[src/rtl/conv_stream_feeder.sv]
`default_nettype none
// ============================================================================
// Module   : conv_stream_feeder
// Brief    : Splits one 64-bit host stream into bias writes, weight writes and
//            pixel beats for the conv engine, and sequences go/done.
//            Optional macro CONV_FEEDER_LAST_CHECK_EN adds the s_last checker.
// Revision : 1.0 - initial release
// ============================================================================
module conv_stream_feeder #(
  parameter int BIAS_CNT_W = 9,
  parameter int WT_CNT_W   = 13,
  parameter int PIX_CNT_W  = 24
) (
  input  logic                  clk,
  input  logic                  rst,
  input  logic                  start,
  input  logic [BIAS_CNT_W-1:0] cfg_bias_cnt,
  input  logic [WT_CNT_W-1:0]   cfg_wt_cnt,
  input  logic [PIX_CNT_W-1:0]  cfg_pix_cnt,
  output logic                  busy,
  output logic                  done,
  input  logic [63:0]           s_data,
  input  logic                  s_valid,
  output logic                  s_ready,
  input  logic                  s_last,
`ifdef CONV_FEEDER_LAST_CHECK_EN
  output logic                  err,
`endif
  output logic                  bias_wr_en,
  output logic [127:0]          bias_wr_data,
  output logic                  bias_wr_addr_rst,
  output logic                  wt_wr_en,
  output logic [71:0]           wt_wr_data,
  output logic                  wt_wr_addr_rst,
  output logic                  conv_go,
  input  logic                  conv_done,
  output logic [63:0]           pixel_in,
  output logic                  pixel_in_valid,
  output logic                  pixel_in_last
);

  typedef enum logic [3:0] {
    S_IDLE  = 4'd0,
    S_B_RST = 4'd1,
    S_B_LO  = 4'd2,
    S_B_HI  = 4'd3,
    S_W_RST = 4'd4,
    S_W_LO  = 4'd5,
    S_W_HI  = 4'd6,
    S_GO    = 4'd7,
    S_PIX   = 4'd8,
    S_WAIT  = 4'd9,
    S_FIN   = 4'd10
  } state_t;

  state_t                r_state;
  logic [BIAS_CNT_W-1:0] r_cfg_bias;
  logic [WT_CNT_W-1:0]   r_cfg_wt;
  logic [PIX_CNT_W-1:0]  r_cfg_pix;
  logic [BIAS_CNT_W-1:0] r_bcnt;
  logic [WT_CNT_W-1:0]   r_wcnt;
  logic [PIX_CNT_W-1:0]  r_pcnt;
  logic [63:0]           r_lo;
  logic                  r_busy;
  logic                  r_done;
  logic                  r_bias_we;
  logic [127:0]          r_bias_wd;
  logic                  r_bias_arst;
  logic                  r_wt_we;
  logic [71:0]           r_wt_wd;
  logic                  r_wt_arst;
  logic                  r_go;
  logic [63:0]           r_pix;
  logic                  r_pix_v;
  logic                  r_pix_l;

  logic                  w_ready;
  logic                  w_acc;
  logic                  w_b_final;
  logic                  w_w_final;
  logic                  w_p_final;
  state_t                w_after_bias;

  // Ready is a pure decode of the state register, never of s_valid.
  assign w_ready = (r_state == S_B_LO) || (r_state == S_B_HI) ||
                   (r_state == S_W_LO) || (r_state == S_W_HI) ||
                   (r_state == S_PIX);
  assign w_acc   = s_valid & w_ready;

  assign w_b_final    = (r_bcnt == r_cfg_bias - BIAS_CNT_W'(1));
  assign w_w_final    = (r_wcnt == r_cfg_wt   - WT_CNT_W'(1));
  assign w_p_final    = (r_pcnt == r_cfg_pix  - PIX_CNT_W'(1));
  assign w_after_bias = (r_cfg_wt != '0) ? S_W_RST : S_GO;

  always_ff @(posedge clk) begin
    if (rst) begin
      r_state     <= S_IDLE;
      r_cfg_bias  <= '0;
      r_cfg_wt    <= '0;
      r_cfg_pix   <= '0;
      r_bcnt      <= '0;
      r_wcnt      <= '0;
      r_pcnt      <= '0;
      r_lo        <= '0;
      r_busy      <= 1'b0;
      r_done      <= 1'b0;
      r_bias_we   <= 1'b0;
      r_bias_wd   <= '0;
      r_bias_arst <= 1'b0;
      r_wt_we     <= 1'b0;
      r_wt_wd     <= '0;
      r_wt_arst   <= 1'b0;
      r_go        <= 1'b0;
      r_pix       <= '0;
      r_pix_v     <= 1'b0;
      r_pix_l     <= 1'b0;
    end else begin
      r_bias_we   <= 1'b0;
      r_bias_arst <= 1'b0;
      r_wt_we     <= 1'b0;
      r_wt_arst   <= 1'b0;
      r_go        <= 1'b0;
      r_pix_v     <= 1'b0;
      r_pix_l     <= 1'b0;
      r_done      <= 1'b0;
      case (r_state)
        S_IDLE: begin
          if (start) begin
            r_cfg_bias <= cfg_bias_cnt;
            r_cfg_wt   <= cfg_wt_cnt;
            r_cfg_pix  <= cfg_pix_cnt;
            r_bcnt     <= '0;
            r_wcnt     <= '0;
            r_pcnt     <= '0;
            r_busy     <= 1'b1;
            if (cfg_bias_cnt != '0)    r_state <= S_B_RST;
            else if (cfg_wt_cnt != '0) r_state <= S_W_RST;
            else                       r_state <= S_GO;
          end
        end
        S_B_RST: begin
          r_bias_arst <= 1'b1;
          r_state     <= S_B_LO;
        end
        S_B_LO: begin
          if (w_acc) begin
            r_lo    <= s_data;
            r_state <= S_B_HI;
          end
        end
        S_B_HI: begin
          if (w_acc) begin
            r_bias_we <= 1'b1;
            r_bias_wd <= {s_data, r_lo};
            r_bcnt    <= r_bcnt + BIAS_CNT_W'(1);
            r_state   <= w_b_final ? w_after_bias : S_B_LO;
          end
        end
        S_W_RST: begin
          r_wt_arst <= 1'b1;
          r_state   <= S_W_LO;
        end
        S_W_LO: begin
          if (w_acc) begin
            r_lo    <= s_data;
            r_state <= S_W_HI;
          end
        end
        S_W_HI: begin
          if (w_acc) begin
            r_wt_we <= 1'b1;
            r_wt_wd <= {s_data[7:0], r_lo};
            r_wcnt  <= r_wcnt + WT_CNT_W'(1);
            r_state <= w_w_final ? S_GO : S_W_LO;
          end
        end
        S_GO: begin
          r_go    <= 1'b1;
          r_state <= S_PIX;
        end
        S_PIX: begin
          // No engine backpressure: bubbles on the host side pass through as gaps.
          if (w_acc) begin
            r_pix   <= s_data;
            r_pix_v <= 1'b1;
            r_pcnt  <= r_pcnt + PIX_CNT_W'(1);
            if (w_p_final) begin
              r_pix_l <= 1'b1;
              r_state <= S_WAIT;
            end
          end
        end
        S_WAIT: begin
          if (conv_done) begin
            r_done  <= 1'b1;
            r_busy  <= 1'b0;
            r_state <= S_FIN;
          end
        end
        S_FIN: begin
          r_state <= S_IDLE;
        end
        default: begin
          r_state <= S_IDLE;
        end
      endcase
    end
  end

`ifdef CONV_FEEDER_LAST_CHECK_EN
  logic r_err;
  logic w_final_beat;

  assign w_final_beat = ((r_state == S_B_HI) && w_b_final) ||
                        ((r_state == S_W_HI) && w_w_final) ||
                        ((r_state == S_PIX)  && w_p_final);

  // Sticky framing error: s_last must be present exactly on phase-final beats.
  always_ff @(posedge clk) begin
    if (rst) begin
      r_err <= 1'b0;
    end else if ((r_state == S_IDLE) && start) begin
      r_err <= 1'b0;
    end else if (w_acc && (s_last != w_final_beat)) begin
      r_err <= 1'b1;
    end
  end

  assign err = r_err;
`else
  logic w_unused_last;
  assign w_unused_last = s_last;
`endif

  assign s_ready          = w_ready;
  assign busy             = r_busy;
  assign done             = r_done;
  assign bias_wr_en       = r_bias_we;
  assign bias_wr_data     = r_bias_wd;
  assign bias_wr_addr_rst = r_bias_arst;
  assign wt_wr_en         = r_wt_we;
  assign wt_wr_data       = r_wt_wd;
  assign wt_wr_addr_rst   = r_wt_arst;
  assign conv_go          = r_go;
  assign pixel_in         = r_pix;
  assign pixel_in_valid   = r_pix_v;
  assign pixel_in_last    = r_pix_l;

endmodule
`default_nettype wire

[config.mk]
export PLATFORM = ihp-sg13g2
export DESIGN_NAME = conv_stream_feeder
export DESIGN_NICKNAME = d
export VERILOG_FILES = /design/src/rtl/conv_stream_feeder.sv
export SDC_FILE = /design/constraint.sdc
export NUM_CORES = 1
export LEC_CHECK = 0
export BUFFER_PORTS_ARGS = -buffer_cell sg13g2_buf_2
export CAP_MARGIN = 0
export CORE_UTILIZATION = 51
export DETAILED_ROUTE_END_ITERATION = 6
export MAX_ROUTING_LAYER = Metal4
export PLACE_DENSITY = 0.79
export SLEW_MARGIN = 20
export SYNTH_ARGS = -nofsm -noshare
export SYNTH_HDL_FRONTEND = slang
export SYNTH_SLANG_ARGS = --single-unit
[constraint.sdc]
create_clock -name clk -period 1.8 [get_ports clk]
set_clock_uncertainty 0.2 [all_clocks]
set_input_delay 0.18 -clock clk [delete_from_list [all_inputs] [get_ports clk]]
set_output_delay 0.18 -clock clk [all_outputs]
set_load 0.05 [all_outputs]
[ihp-sg13g2_excerpts/config.mk]
# From ihp-sg13g2/config.mk (excerpt)
# A value set with ?= is a default, which the design's own settings replace.
export DONT_USE_CELLS += \
sg13g2_lgcp_1 \
sg13g2_sighold \
sg13g2_slgcp_1 \
sg13g2_dfrbp_2
export IO_PLACER_V ?= Metal2
export IO_PLACER_H ?= Metal3
export CORE_MARGIN ?= 17.5
export PLACE_DENSITY ?= 0.65
export MIN_ROUTING_LAYER    ?= Metal2
export MAX_ROUTING_LAYER    ?= Metal5
[ihp-sg13g2_excerpts/tech.lef]
# From ihp-sg13g2/lef/sg13g2_tech.lef (excerpt)
LAYER Metal2
  TYPE ROUTING ;
  DIRECTION VERTICAL ;
  PITCH 0.48 ;
  WIDTH 0.20 ;
END Metal2
LAYER Metal3
  TYPE ROUTING ;
  DIRECTION HORIZONTAL ;
  PITCH 0.42 ;
  WIDTH 0.20 ;
END Metal3
LAYER Metal4
  TYPE ROUTING ;
  DIRECTION VERTICAL ;
  PITCH 0.48 ;
  WIDTH 0.20 ;
END Metal4
LAYER Metal5
  TYPE ROUTING ;
  DIRECTION HORIZONTAL ;
  PITCH 0.42 ;
  WIDTH 0.20 ;
END Metal5
# From ihp-sg13g2/lef/sg13g2_stdcell.lef (excerpt)
SITE CoreSite
  CLASS CORE ;
  SIZE 0.48 BY 3.78 ;
END CoreSite
[ihp-sg13g2_excerpts/setRC.tcl]
# From ihp-sg13g2/setRC.tcl (excerpt)
# Resistance in kohm and capacitance in pF, per um of wire. Final timing uses extracted values instead.
set_layer_rc -layer Metal2 -resistance 2.53519E-03 -capacitance 1.69121E-04
set_layer_rc -layer Metal3 -resistance 1.54329E-03 -capacitance 1.82832E-04
set_layer_rc -layer Metal4 -resistance 6.31424E-04 -capacitance 1.66454E-04
set_layer_rc -layer Metal5 -resistance 6.84051E-04 -capacitance 8.57431E-05
set_wire_rc -signal -resistance 2.07259E-03 -capacitance 1.73072E-04
set_wire_rc -clock -resistance 2.48603E-03 -capacitance 1.44812E-04
[ihp-sg13g2_excerpts/cells.lib]
/* An excerpt, not the whole library; the values are those that the flow read. Cells: for some kinds
   of gate, the type with the most instances after synthesis (run 1). Some cells of the worst setup
   path after layout (run 1) are included. Some of that path's arcs have their delay table, in full.
   Where several tables fit an arc's edges, the slowest sets its delay; tables that set no delay on
   this path are left out. Everything else is left out. */
/* ihp-sg13g2/lib/sg13g2_stdcell_typ_1p20V_25C.lib */
library (sg13g2_stdcell_typ_1p20V_25C) {
  delay_model : table_lookup;
  capacitive_load_unit (1,pf);
  leakage_power_unit : "1pW";
  time_unit : "1ns";
  voltage_unit : "1V";
  nom_temperature : 25;
  nom_voltage : 1.2;
  operating_conditions (sg13g2_stdcell_typ_1p20V_25C) {
    process : 1;
    temperature : 25;
    voltage : 1.2;
  }
  lu_table_template (TIMING_DELAY_7x7ds1) {
    variable_1 : input_net_transition;
    variable_2 : total_output_net_capacitance;
  }
  cell (sg13g2_a21oi_1) {
    area : 9.072;
    cell_leakage_power : 114.477;
    pin (Y) {
      direction : "output";
      function : "!((A1*A2)+B1)";
      max_capacitance : 0.3;
    }
    pin (A1) {
      direction : "input";
      capacitance : 0.00301392;
      rise_capacitance : 0.00298592;
      fall_capacitance : 0.00304192;
    }
    pin (A2) {
      direction : "input";
      capacitance : 0.00304949;
      rise_capacitance : 0.00309582;
      fall_capacitance : 0.00300316;
    }
    pin (B1) {
      direction : "input";
      capacitance : 0.00287829;
      rise_capacitance : 0.0029488;
      fall_capacitance : 0.00280779;
    }
  }
  cell (sg13g2_a221oi_1) {
    area : 14.5152;
    pin (Y) {
      direction : "output";
      function : "!((A1*A2)+(B1*B2)+C1)";
      max_capacitance : 0.3;
      timing () {
        related_pin : "A1";
        timing_sense : negative_unate;
        timing_type : combinational;
        when : "(A2 * B1 * !B2 * !C1)";
        cell_rise (TIMING_DELAY_7x7ds1) {
          index_1 ("0.0186, 0.0966, 0.174, 0.3294, 0.6408, 1.263, 2.5074");
          index_2 ("0.001, 0.0234, 0.039, 0.0648, 0.108, 0.18, 0.3");
          values ( \
            "0.10679, 0.30735, 0.444921, 0.671691, 1.05128, 1.68375, 2.7378", \
            "0.135137, 0.3378, 0.475713, 0.703604, 1.08316, 1.71695, 2.77014", \
            "0.154811, 0.360753, 0.498959, 0.72667, 1.1073, 1.73988, 2.79421", \
            "0.183059, 0.401952, 0.541986, 0.770378, 1.15091, 1.784, 2.83895", \
            "0.219355, 0.471195, 0.61993, 0.854234, 1.2376, 1.87153, 2.92674", \
            "0.256057, 0.574737, 0.74316, 0.998888, 1.39894, 2.04265, 3.09675", \
            "0.29415, 0.717137, 0.92849, 1.22462, 1.67253, 2.3567, 3.43885" \
          );
        }
      }
    }
    pin (A1) {
      direction : "input";
      capacitance : 0.00296655;
      rise_capacitance : 0.00294125;
      fall_capacitance : 0.00299185;
    }
    pin (A2) {
      direction : "input";
      capacitance : 0.00300247;
      rise_capacitance : 0.00305076;
      fall_capacitance : 0.00295419;
    }
    pin (B1) {
      direction : "input";
      capacitance : 0.00292453;
      rise_capacitance : 0.00291621;
      fall_capacitance : 0.00293285;
    }
    pin (B2) {
      direction : "input";
      capacitance : 0.00302059;
      rise_capacitance : 0.00308525;
      fall_capacitance : 0.00295594;
    }
    pin (C1) {
      direction : "input";
      capacitance : 0.0028559;
      rise_capacitance : 0.00293337;
      fall_capacitance : 0.00277843;
    }
  }
  cell (sg13g2_buf_1) {
    area : 7.2576;
    cell_leakage_power : 110.317;
    pin (X) {
      direction : "output";
      function : "A";
      max_capacitance : 0.3;
      timing () {
        related_pin : "A";
        timing_sense : positive_unate;
        timing_type : combinational;
        cell_fall (TIMING_DELAY_7x7ds1) {
          index_1 ("0.0186, 0.0966, 0.174, 0.3294, 0.6408, 1.263, 2.5074");
          index_2 ("0.001, 0.0234, 0.039, 0.0648, 0.108, 0.18, 0.3");
          values ( \
            "0.0526983, 0.107891, 0.142774, 0.200168, 0.296146, 0.455843, 0.722237", \
            "0.0854813, 0.142136, 0.177085, 0.234525, 0.330515, 0.491617, 0.756459", \
            "0.105421, 0.163464, 0.198522, 0.256115, 0.352066, 0.511884, 0.778005", \
            "0.132725, 0.194589, 0.229552, 0.287209, 0.383192, 0.54323, 0.809102", \
            "0.16867, 0.237272, 0.27227, 0.32979, 0.425438, 0.585066, 0.851331", \
            "0.212305, 0.292907, 0.329177, 0.387075, 0.482603, 0.641712, 0.908017", \
            "0.262584, 0.362418, 0.402889, 0.463657, 0.559591, 0.719389, 0.985341" \
          );
        }
      }
    }
    pin (A) {
      direction : "input";
      capacitance : 0.00226339;
      rise_capacitance : 0.00229273;
      fall_capacitance : 0.00223405;
    }
  }
  cell (sg13g2_dfrbpq_1) {
    area : 48.9888;
    cell_leakage_power : 510.516;
    pin (Q) {
      direction : "output";
      function : "IQ";
      max_capacitance : 0.3;
    }
    pin (CLK) {
      direction : "input";
      capacitance : 0.00276968;
      rise_capacitance : 0.00296935;
      fall_capacitance : 0.00253673;
    }
    pin (D) {
      direction : "input";
      capacitance : 0.00141962;
      rise_capacitance : 0.00140953;
      fall_capacitance : 0.00142972;
    }
    pin (RESET_B) {
      direction : "input";
      capacitance : 0.00508666;
      rise_capacitance : 0.00509659;
      fall_capacitance : 0.00507838;
    }
    ff (IQ,IQN) {
      clear : "RESET_B'";
      clocked_on : "CLK";
      next_state : "D";
    }
  }
  cell (sg13g2_mux2_1) {
    area : 18.144;
    pin (X) {
      direction : "output";
      function : "(!S*A0)+(S*A1)";
      max_capacitance : 0.3;
      timing () {
        related_pin : "S";
        timing_sense : positive_unate;
        timing_type : combinational;
        when : "(!A0 * A1)";
        cell_fall (TIMING_DELAY_7x7ds1) {
          index_1 ("0.0186, 0.0966, 0.174, 0.3294, 0.6408, 1.263, 2.5074");
          index_2 ("0.001, 0.0234, 0.039, 0.0648, 0.108, 0.18, 0.3");
          values ( \
            "0.108231, 0.174103, 0.210186, 0.268315, 0.364718, 0.52482, 0.791297", \
            "0.13872, 0.20482, 0.241274, 0.299409, 0.395742, 0.555853, 0.822246", \
            "0.160688, 0.228133, 0.264794, 0.323126, 0.419581, 0.579726, 0.846489", \
            "0.194421, 0.265247, 0.302119, 0.360774, 0.4575, 0.617735, 0.884337", \
            "0.242293, 0.319649, 0.357619, 0.416473, 0.513441, 0.673999, 0.940927", \
            "0.305747, 0.394415, 0.434667, 0.494957, 0.591891, 0.752426, 1.01931", \
            "0.392534, 0.498699, 0.543199, 0.606752, 0.705641, 0.86717, 1.13446" \
          );
        }
      }
    }
    pin (A0) {
      direction : "input";
      capacitance : 0.00278055;
      rise_capacitance : 0.00282301;
      fall_capacitance : 0.00273808;
    }
    pin (A1) {
      direction : "input";
      capacitance : 0.00288461;
      rise_capacitance : 0.0029269;
      fall_capacitance : 0.00284232;
    }
    pin (S) {
      direction : "input";
      capacitance : 0.00505031;
      rise_capacitance : 0.00509659;
      fall_capacitance : 0.00500403;
    }
  }
  cell (sg13g2_nand2_1) {
    area : 7.2576;
    cell_leakage_power : 81.2456;
    pin (Y) {
      direction : "output";
      function : "!(A*B)";
      max_capacitance : 0.3;
    }
    pin (A) {
      direction : "input";
      capacitance : 0.00288593;
      rise_capacitance : 0.00292764;
      fall_capacitance : 0.00284422;
    }
    pin (B) {
      direction : "input";
      capacitance : 0.00297812;
      rise_capacitance : 0.00309603;
      fall_capacitance : 0.0028602;
    }
  }
  cell (sg13g2_nor2_1) {
    area : 7.2576;
    cell_leakage_power : 82.9235;
    pin (Y) {
      direction : "output";
      function : "!(A+B)";
      max_capacitance : 0.3;
    }
    pin (A) {
      direction : "input";
      capacitance : 0.00304068;
      rise_capacitance : 0.00301218;
      fall_capacitance : 0.00306918;
    }
    pin (B) {
      direction : "input";
      capacitance : 0.00291906;
      rise_capacitance : 0.00299277;
      fall_capacitance : 0.00284534;
    }
  }
}
======== Yosys cells after proc, flatten, opt, wreduce, memory -nomap -nowiden ========
Cells that the tools add are included.
operators by class
  add/subtract/negate cells ............... 6
  eq/ne operators ......................... 20
  multiplexer cells ....................... 32
  bitwise gates (word level) .............. 6
  reductions and logical operators ........ 28
operators by type and width
  operator                                                               count
  24-bit two-way mux                                                     2
  24-bit one-hot mux with 2 select lines                                 1
  4-bit one-hot mux with 10 select lines                                 1
  4-bit two-way mux                                                      8
  13-bit two-way mux                                                     2
  13-bit one-hot mux with 2 select lines                                 1
  13-bit nonzero test                                                    2
  24-bit by 1-bit adder with 24-bit output, second input constant        1
  24-bit equality test                                                   1
  24-bit by 1-bit subtractor with 24-bit output, second input constant   1
  9-bit two-way mux                                                      2
  9-bit one-hot mux with 2 select lines                                  1
  4-bit by 3-bit equality test with 1-bit output, second input constant  4
  2-bit != test, second input constant                                   8
  13-bit by 1-bit adder with 13-bit output, second input constant        1
  13-bit equality test                                                   1
  13-bit by 1-bit subtractor with 13-bit output, second input constant   1
  3-bit AND reduction                                                    4
  2-bit AND reduction                                                    5
  2-bit OR reduction                                                     5
  9-bit by 1-bit adder with 9-bit output, second input constant          1
  9-bit equality test                                                    1
  9-bit nonzero test                                                     1
  9-bit by 1-bit subtractor with 9-bit output, second input constant     1
  other kinds (14)                                                       36
word-level totals
  register bits after elaboration ......... 433
  input bits .............................. 116
  output and inout bits ................... 274
  word-level logic and storage cells ...... 112

======== Longest topological paths before layout ========
Gate-level depths: netlist (run 1).
  depth after elaboration ................. 8
  gate-level depth with buffers ........... 11

======== Least setup slack after synthesis (run 1) ========
OpenSTA, ideal clock, no wires.
  path kind ............................... flip-flop to flip-flop
  start point ............................. register r_cfg_pix[0]
  end point ............................... register r_state[0]
  library setup time ...................... 0.138 ns
  data arrival time ....................... 1.448 ns
  data required time ...................... 1.462 ns
  path slack .............................. 0.014 ns
  cell stages (with the launch flop) ...... 11
  path buffers ............................ 3
  clock period less this slack ............ 1.786 ns
  cells stage by stage .................... dfrbpq_1 > buf_8 > nor4_2 > buf_8 > and4_1 > buf_8 > a21oi_1 > or4_1 > a221oi_1 > nand4_1 > a221oi_1
between the ends
  cells in the longest elaborated chain, start to end .. 4
ends and longest elaborated chain
  what                                           line  source
  start, declared                                59    logic [PIX_CNT_W-1:0] r_cfg_pix;
  start signal, assigned                         131   r_cfg_pix <= cfg_pix_cnt;
  24-bit by 1-bit subtractor with 24-bit output  92    assign w_p_final = (r_pcnt == r_cfg_pix - PIX_CNT_W'(1));
  24-bit equality test                           92
  2-bit != test (no source line)                 --
  8-bit AND reduction (no source line)           --
  end signal, assigned                           156   r_state <= w_b_final ? w_after_bias : S_B_LO;
  end signal, assigned                           174   r_state <= w_w_final ? S_GO : S_W_LO;
  end, declared                                  56    state_t r_state;
Every way passes these cells.
A chain may end at the register's enable or synchronous reset.

======== Final worst setup path (run 1) ========
  start point ............................. register r_cfg_pix[6]
  end point ............................... register r_state[0]
The elaborated chain is that of the path after synthesis.

======== Use of the excerpt's cells after synthesis (run 1) ========
cells by type
  cell type                      count  area (µm²)
  nand2_1                        785    5697.2
  dfrbpq_1                       433    21212.2
  a21oi_1                        393    3565.3
  buf_1                          145    1052.4
  nor2_1                         78     566.1
  mux2_1                         17     308.4
  a221oi_1                       7      101.6
  types not in the excerpt (26)  392    4365.3
  total                          2250   36868.4

======== Worst setup path after layout (run 1), arc by arc ========
Extracted parasitics: loads include the wires, and delays are computed at the effective capacitance, not at the whole load.
launch
  path kind ............................... flip-flop to flip-flop
  launch clock arrival .................... 0.3502 ns
arcs
  cell type  arc       edges         wire delay to the input (ns)  slew at the input (ns)  output load (pF)  arc delay (ns)
  dfrbpq_1   CLK to Q  rise to fall  0.0000                        0.0271                  0.0148            0.1920
  buf_1      A to X    fall to fall  0.0002                        0.0535                  0.0340            0.1462
  nor3_2     A to Y    fall to rise  0.0008                        0.1110                  0.0109            0.1427
  nand3_1    C to Y    rise to fall  0.0002                        0.1081                  0.0157            0.1789
  mux2_1     S to X    fall to fall  0.0003                        0.1513                  0.0077            0.1743
  a22oi_1    A2 to Y   fall to rise  0.0001                        0.0475                  0.0058            0.1009
  and4_1     B to X    rise to rise  0.0000                        0.0916                  0.0092            0.1858
  nand4_1    D to Y    rise to fall  0.0002                        0.0610                  0.0152            0.2107
  buf_4      A to X    fall to fall  0.0004                        0.2029                  0.0098            0.1375
  a221oi_1   A1 to Y   fall to rise  0.0001                        0.0305                  0.0032            0.1312
end of the path
  data arrival time ....................... 1.9526 ns
  data required time ...................... 1.8068 ns
  path slack .............................. -0.1459 ns

==> flow_summary.yaml, run 1 <==
run_status:
  status: "finished with violations"
  violations: "negative setup slack"
synthesis:
  ys_seq_area_frac: 0.5753
  yosys_warnings: 1
  synthCells: 2250
  synth_area_um2: 36870
  synth.top_cells.by_area: "dfrbpq_1 58%, nand2_1 15%, a21oi_1 9.7%"
  synth_cell_type_count: 33
  postSynthAreaPerCell_um2: 16.39
  netlist.area_leader.share: 0.5753
  ys_seq_elements: 433
  synth_largest_area_cell: "dfrbpq_1"
critical_path:
  crit_required_ps: 1810
  cp-end-kind: "flip-flop"
  cpPeakStageDelay_ps: 210
  slowest_stage: "nand4_1"
  path_class: "reg -> reg"
  crit_chain: "buf_1 -> nor3_2 -> nand3_1 -> mux2_1 -> a22oi_1 -> and4_1 -> nand4_1 -> buf_4 -> a221oi_1"
  crit_fanout: 6
  worstPathArrival_ps: 1950
  start_kind: "flip-flop"
global_route:
  grt_start_max_net_pins: 9
  grt_pass1_vias: 18870
  track_usage: 0.1729
  antenna_found_initial: 0
  overflow: 0
  grt_pass1_wl_mm: 137.6
die:
  start_util: 0.5193
  die_x_um: 303.9
  dieArea_um2: 92340
  core_area_um2: 71000
  die_y_um: 303.9
  design.portCount: 390
  rows: 70
  taps: 0
detailed_routing:
  wl_metal2_mm: 49.06
  drtIter0Drc: 1254
  wl_per_cell_um: 27.31
  vias: 18960
  wl_metal3_mm: 37.44
  totalWireLength_mm: 91.21
  dr.pass1.iters: 5
  dr_wl_metal4_mm: 4.709
  drtAntennaViolNets: 0
  avgViaCountPerCell: 5.675
  drc_errors: 0
clock_network:
  numClockSinks: 433
  clk_path_buf_depth: 3
  clk_latency_ps: 350
  h-tree-depth: 3
  numCtsBuffers: 64
  ctsRootBufferMaster: "buf_8"
  path_clk_slew_ps: 30
  cts_tree: "done"
sta:
  hold_violations: 0
  tightest_slew_ps: 347.2
  fmax_mhz: 513.9
  setup_viol: 5
  holdWs_ps: 65.48
  period_share: 1.081
  drv_slew: 0
  max-slew-margin-rel: 0.8615
  rsz0062_at_grt: "true"
  drv_fanout: 0
  setup_tns_ps: -320.9
  period_minus_slack_ps: 1946
  worst_slack_ps: -145.9
min_path:
  hp-class: "in -> reg"
final_layout:
  final_util: 0.6929
  seqCellArea_um2: 21210
  num_antenna_cells: 0
  fin_nets: 3455
  multi_input_area_um2: 13680
  drive_gt1_frac: 0.1686
  syn_to_final_growth_pct: 33.43
  n_fill_cell: 3186
  layout_commonest_cell: "nand2_1"
  final_cell_mix: "784 x nand2_1, 435 x buf_2, 433 x tiehi"
  layout.cells.non_filler: 3340
placement:
  port_buffers: 388
  dp_worst_setup_slack_ps: -211.6
  dp.cells: 3153
  gp_congestion: 0.7413
  place.detailed.hpwl_mm: 68.68
pwr:
  power.density_nw_per_um2: 502.1
  ir_drop_v: 0.02077
  leakage_nw: 1700
run:
  maxCapViolCount: 0
-- flip-flops by register name, summed over array words and instances (netlist names), 4 cells and up --
register,flops
r_wcnt,13
r_bcnt,9
r_cfg_pix,24
pixel_in,64
bias_wr_data,128
r_cfg_wt,13
r_lo,64
r_state,4
r_cfg_bias,9
r_pcnt,24
wt_wr_data,72
-- cell type report --
type	instances	area share
clock buffer	66	0.05687
clock inverter	1	0.0001106
sequential	433	0.4312
timing repair buffer	804	0.1662
multi-input combinational	1571	0.2782
inverter	32	0.003541
tie	433	0.06388
-- worst max-delay path, delay by kind of cell, from the launching register on --
family / cells / cell delay (ps)
flops: 1 / 190
simple gates: 4 / 720
mux: 1 / 170
compound gates: 2 / 230
buf+inv: 2 / 290
-- synthesized netlist by cell type --
cell type / number
a21o_1: 7
a21oi_1: 393
a221oi_1: 7
a22oi_1: 5
and2_1: 20
and3_1: 7
and4_1: 8
buf_1: 145
buf_2: 51
buf_4: 10
buf_8: 7
dfrbpq_1: 433
inv_1: 32
mux2_1: 17
nand2_1: 785
nand2b_1: 8
nand3_1: 26
nand3b_1: 12
nand4_1: 24
nor2_1: 78
nor2_2: 2
nor2b_1: 10
nor3_1: 25
nor3_2: 2
nor4_1: 19
nor4_2: 7
o21ai_1: 22
or2_1: 4
or3_1: 7
or4_1: 1
tiehi: 1
xnor2_1: 47
xor2_1: 28
-- through the flow --
step,cell area (um2),power (mW)
global placement,44380,16.71
detailed placement,44390,16.82
floorplan,40000,15.91
finish,49190,24.70
global route,49190,25.41
CTS,49080,24.59
-- power breakdown --
group	total [mW]	internal (mW)	switching (mW)
registers	13.9	13.7	0.256
logic	3.10	1.26	1.84
clock network	7.68	4.94	2.74
total	24.7	19.9	4.83
-- path summary, 6_finish.rpt --
kind,startpoint,end,slack [ps],cells past startpoint
hold / removal,s_valid,pixel_in_last$_SDFF_PP0_,70,4
setup / recovery,r_cfg_pix[6]$_SDFFE_PP0P_,r_state[0]$_SDFFE_PP0P_,-150,9
setup reg to reg,r_cfg_pix[6]$_SDFFE_PP0P_,r_state[0]$_SDFFE_PP0P_,-150,9
hold reg to reg,bias_wr_data[94]$_SDFFE_PP0P_,bias_wr_data[94]$_SDFFE_PP0P_,100,2
-- kinds of logic after synthesis --
kind of cell    Yosys count  synth area share
buf+inv                 245           0.05423
other cells               1         0.0001969
mux                      17          0.008366
simple gates           1045            0.2236
compound gates          434            0.1088
flops                   433            0.5753
xor+xnor                 75           0.02953
-- metal layers --
layer	track usage	part of all wire	vias to the layer above
Metal2	0.3229	0.54	8868
Metal1	-	-	9437
Metal4	0.007418	0.052	0
Metal5	-	0	-
Metal3	0.1851	0.41	651
-- timing repair --
item,in CTS,in global routing
setup buffers,1,5
resized for setup,4,22
endpoints found under the hold margin,255,0
setup endpoints to repair,9,238
hold buffers,114,0
pin swaps,7,10
Note: power is estimated with default switching activity, not from simulation.
==> run 2: changes to the inputs <==
Settings changed: ABC_AREA set to 1, CORE_UTILIZATION 51 to 50, PLACE_DENSITY 0.79 to 0.78.
==> flow_summary.yaml, run 2 <==
run:
  maxCapViolCount: 0
synthesis:
  synth_common_cells: "433 x dfrbpq_1, 393 x o21ai_1, 389 x a21oi_1"
  netlist.area_leader.share: 0.6137
  synth_cell_type_count: 33
  postSynthAreaPerCell_um2: 17.15
  ys_seq_area_frac: 0.6137
  synth_area_um2: 34560
  ys_seq_elements: 433
  synthCells: 2016
  ys.flop_type: "dfrbpq_1"
  yosys_warnings: 1
  synth_largest_area_cell: "dfrbpq_1"
  yosysMostFrequentCell: "dfrbpq_1"
  synth.top_cells.by_area: "dfrbpq_1 61%, o21ai_1 10%, a21oi_1 10%"
detailed_routing:
  drtAntennaViolNets: 0
  drtIter0Drc: 1720
  totalWireLength_mm: 96.41
  dr.pass1.iters: 5
  avgViaCountPerCell: 5.802
  drc_errors: 0
  vias: 19620
  wl_per_cell_um: 28.51
critical_path:
  cp-end-kind: "flip-flop"
  critPathTopFamily: "simple AND/OR/NAND/NOR gates"
  slowest_stage: "dfrbpq_2"
  crit_buf_inv: 1
  crit_chain: "nor2_2 -> nand4_1 -> nor3_2 -> buf_2 -> nand3_1 -> nor2_2 -> nand2_1 -> nand2_1 -> nand2_1 -> xnor2_1 -> nand3_1 -> nor2b_1 -> nand3_1 -> nor2b_1 -> nand3_1 -> nor3_2 -> nand3_1 -> nand2_2 -> nand2_2 -> nand2_1 -> nor2b_2"
  crit_fanout: 4
  worstSetupPathDepth: 21
  cpPeakStageDelay_ps: 190
  worstPathArrival_ps: 2720
  crit_required_ps: 1830
  start_kind: "flip-flop"
  path_class: "reg -> reg"
  cp_common_cell: "nand3_1"
  reg2regPathDepth: 21
min_path:
  hp-class: "reg -> reg"
  hold_depth: 2
sta:
  setup_tns_ps: -32940
  worst_slack_ps: -891.0
  max-slew-margin-rel: 0.8655
  rsz0062_at_grt: "true"
  period_share: 1.495
  hold_violations: 0
  period_minus_slack_ps: 2691
  tightest_slew_ps: 337.1
  holdWs_ps: 102.0
  drv_slew: 0
  fmax_mhz: 371.6
  drv_fanout: 0
  setup_viol: 100
die:
  design.portCount: 390
  core_area_um2: 68480
  start_util: 0.5047
  die_x_um: 297.9
  rows: 69
  dieArea_um2: 88760
  taps: 0
  die_y_um: 297.9
final_layout:
  n_fill_cell: 2623
  seqCellArea_um2: 21230
  num_antenna_cells: 0
  multi_input_area_um2: 11420
  fin_nets: 3497
  drive_gt1_frac: 0.2392
  largest_reg_flops: 128
  layout.cells.non_filler: 3382
  final_cell_mix: "454 x buf_2, 433 x tiehi, 425 x dfrbpq_1"
  syn_to_final_growth_pct: 49.81
  fin_area_um2: 51780
  layout_commonest_cell: "buf_2"
pwr:
  ir_drop_v: 0.01348
  leakage_nw: 1527
  power.density_nw_per_um2: 611.1
placement:
  gp_congestion: 0.6819
  port_buffers: 388
  place_area_um2: 43670
  dp.cells: 3100
  place.detailed.hpwl_mm: 65.46
  dp_worst_setup_slack_ps: -650.5
clock_network:
  cts_tree: "done"
  numClockSinks: 433
  path_clk_slew_ps: 30
  numCtsBuffers: 64
  h-tree-depth: 3
  clk_latency_ps: 350
  clk_path_buf_depth: 3
  ctsRootBufferMaster: "buf_8"
global_route:
  grt_pass1_wl_mm: 136.3
  grt_start_max_net_pins: 9
  grt_pass1_vias: 18680
  antenna_found_initial: 0
  overflow: 0
  track_usage: 0.1792
run_status:
  status: "finished with violations"
  violations: "negative setup slack"
==> run 2: changes by cell type after synthesis, moves of 18 or more <==
cell     before  now
buf_2        51    0
inv_1        32  249
and2_1       20    2
xor2_1       28    9
nand2_1     785  113
o21ai_1      22  393
==> run 2: area by class of cell <==
type / count / area share
clock inverter: 1 / 0.0001051
sequential: 433 / 0.4099
timing repair buffer: 1005 / 0.2266
multi-input combinational: 1191 / 0.2206
tie: 433 / 0.06069
clock buffer: 66 / 0.05403
inverter: 253 / 0.02807
==> run 2: kinds of logic (layout without fill, tap and decap cells) <==
family / count (synthesis) / after routing / share of synthesized area
AOI/OAI and AO/OA: 795 / 795 / 0.2103
DFF: 433 / 433 / 0.6137
buffers and inverters: 391 / 1325 / 0.07060
and+or+nand+nor: 346 / 346 / 0.08420
xor gates and xnor gates: 50 / 50 / 0.02100
other: 1 / 433 / 0.0002100
==> run 2: power by group <==
| part | switching [mW] | internal [mW] | total, mW |
|---|---|---|---|
| clock network | 2.77 | 4.94 | 7.70 |
| logic | 4.52 | 4.25 | 8.77 |
| registers | 0.463 | 14.7 | 15.2 |
==> run 2: final timing paths <==
path / from / to / slack (ps)
worst max-delay path: r_cfg_pix[0]$_SDFFE_PP0P_ / r_state[2]$_SDFFE_PP0P_ / -890
worst min-delay path: r_lo[42]$_SDFFE_PP0P_ / wt_wr_data[42]$_SDFFE_PP0P_ / 100
worst min register to register: r_lo[42]$_SDFFE_PP0P_ / wt_wr_data[42]$_SDFFE_PP0P_ / 100
worst max register to register: r_cfg_pix[0]$_SDFFE_PP0P_ / r_state[2]$_SDFFE_PP0P_ / -890
==> run 2: through the flow <==
stage,power [mW],utilization
6_report,31.64,0.7561
3_5_place_dp,20.90,0.6378
3_3_place_gp,20.67,0.6374
2_1_floorplan,18.67,-
4_1_cts,29.29,0.7289
5_1_grt,32.63,0.7561
==> run 2: worst min-delay path: cells and delay by family, from the launching register on <==
| family | cells | cell delay (ps) |
|---|---|---|
| DFF | 1 | 160 |
| AOI/OAI and AO/OA | 1 | 60 |
| buffers and inverters | 1 | 50 |
==> run 2: timing repair <==
item                                    in CTS  in global routing
hold endpoints to repair                   257                  0
setup buffers                              112                 55
endpoints found under the setup margin     189                368
hold buffers                               113                  0
pin swaps                                   43                 67
gates resized for setup                    170                220
==> run 2: routing by layer <==
layer	routed length (um)	share of wire	up-vias	GRT usage
Metal1	-	-	9456	-
Metal2	52080	0.54	9124	0.3497
Metal3	35810	0.37	1044	0.1766
Metal4	8518	0.088	0	0.01201
Metal5	0	0	-	-
==> run 3: changes to the inputs <==
Settings changed: ABC_AREA 1 to not set, CORE_UTILIZATION 50 to 51, CTS_BUF_LIST set to sg13g2_buf_4 sg13g2_buf_8 sg13g2_buf_16, GPL_TIMING_DRIVEN set to 0, PLACE_DENSITY 0.78 to 0.79.
==> flow_summary.yaml, run 3 (synthesis results as in run 1) <==
final_layout:
  n_fill_cell: 3141
  syn_to_final_growth_pct: 37.45
  final_util: 0.7137
  largest_reg_flops: 128
  num_antenna_cells: 0
  layout_commonest_cell: "nand2_1"
  drive_gt1_frac: 0.1896
  fin_nets: 3549
  final_cell_mix: "778 x nand2_1, 451 x buf_2, 433 x tiehi"
global_route:
  overflow: 0
  grt_pass1_wl_mm: 149.8
  grt_pass1_vias: 19210
  grt_start_max_net_pins: 9
  antenna_found_initial: 0
  track_usage: 0.1943
critical_path:
  crit_fanout: 5
  worstPathArrival_ps: 2070
  crit_required_ps: 1790
  path_class: "reg -> reg"
  cp-end-kind: "flip-flop"
  start_kind: "flip-flop"
placement:
  gp_congestion: 0.7331
  place.detailed.hpwl_mm: 79.60
  port_buffers: 385
  dp_worst_setup_slack_ps: -991.3
min_path:
  hp-class: "in -> reg"
sta:
  setup_viol: 2
  drv_fanout: 0
  fmax_mhz: 481.8
  hold_violations: 0
  period_share: 1.153
  max-slew-margin-rel: 0.7935
  worst_slack_ps: -275.5
  rsz0062_at_grt: "true"
  drv_slew: 0
  period_minus_slack_ps: 2076
  tightest_slew_ps: 517.8
detailed_routing:
  vias: 19640
  avgViaCountPerCell: 5.718
  dr.pass1.iters: 5
  totalWireLength_mm: 103.1
  drtIter0Drc: 1398
  drc_errors: 0
  drtAntennaViolNets: 0
  wl_per_cell_um: 30.01
clock_network:
  h-tree-depth: 3
  clk_path_buf_depth: 3
  path_clk_slew_ps: 30
  clk_latency_ps: 350
  cts_tree: "done"
  ctsRootBufferMaster: "buf_8"
  numCtsBuffers: 64
  numClockSinks: 433
pwr:
  ir_drop_v: 0.01107
  power.density_nw_per_um2: 499.2
  leakage_nw: 1631
die:
  core_area_um2: 71000
  taps: 0
  start_util: 0.5193
  die_x_um: 303.9
  dieArea_um2: 92340
  rows: 70
  design.portCount: 390
  die_y_um: 303.9
run:
  maxCapViolCount: 0
run_status:
  status: "finished with violations"
  violations: "negative setup slack"
-- run 3: layout make-up --
type	instances	area [um2]	area share
buffer	197	1945	0.03838
multi-input combinational	1571	13800	0.2723
timing repair buffer	701	7581	0.1496
inverter	32	176.0	0.003473
clock buffer	66	2798	0.05521
clock inverter	1	5.443	0.0001074
sequential	433	21230	0.4189
tie	433	3143	0.06201
-- run 3: metrics by stage --
step | hold WS (ps) | TNS [ps] | instances | total power [mW] | cell area (um2)
2_1_floorplan | 83.33 | 0 | 2682 | 15.91 | 40000
3_3_place_gp | 85.35 | -9362 | 3067 | 16.64 | 43500
3_5_place_dp | 89.84 | -163350 | 3207 | 16.92 | 44510
4_1_cts | 18.24 | -270.0 | 3414 | 24.98 | 50110
5_1_grt | 31.08 | -1020 | 3434 | 25.93 | 50670
6_report | 38.76 | -485.8 | 3434 | 25.30 | 50670
-- run 3: critical path, stage by stage (launching register included) --
cell and delay, ps:
dfrbpq_2 180, nor4_2 190, buf_2 140, buf_2 90
buf_8 70, nand3_1 140, mux2_1 170, a22oi_1 100
and4_1 210, nand4_1 140, buf_4 120, a221oi_1 170
-- run 3: per-layer routing --
metal | global-route usage | vias to the layer above | wire, um
Metal5 | - | - | 0
Metal4 | 0.01281 | 0 | 7089
Metal3 | 0.2060 | 863 | 42540
Metal2 | 0.3610 | 9120 | 53440
Metal1 | - | 9653 | -
-- run 3: timing repair --
item / in CTS / in global routing
hold endpoints to repair: 253 / 0
setup endpoints to repair: 376 / 298
gates resized for setup: 157 / 78
setup buffers: 34 / 30
pin swaps: 22 / 22
hold buffers: 114 / 0
-- run 3: path summary, 6_finish.rpt --
| kind | startpoint | to | slack [ps] | cells after the start |
|---|---|---|---|---|
| max | r_cfg_pix[0]$_SDFFE_PP0P_ | r_state[0]$_SDFFE_PP0P_ | -280 | 11 |
| min | rst | r_lo[53]$_SDFFE_PP0P_ | 40 | 3 |
| max reg2reg | r_cfg_pix[0]$_SDFFE_PP0P_ | r_state[0]$_SDFFE_PP0P_ | -280 | 11 |
| min reg2reg | wt_wr_data[67]$_SDFFE_PP0P_ | wt_wr_data[67]$_SDFFE_PP0P_ | 100 | 2 |
-- run 3: where the power goes --
| part | switching, mW | internal, mW |
|---|---|---|
| clock network | 2.83 | 4.94 |
| logic | 2.08 | 1.57 |
| registers | 0.217 | 13.7 |
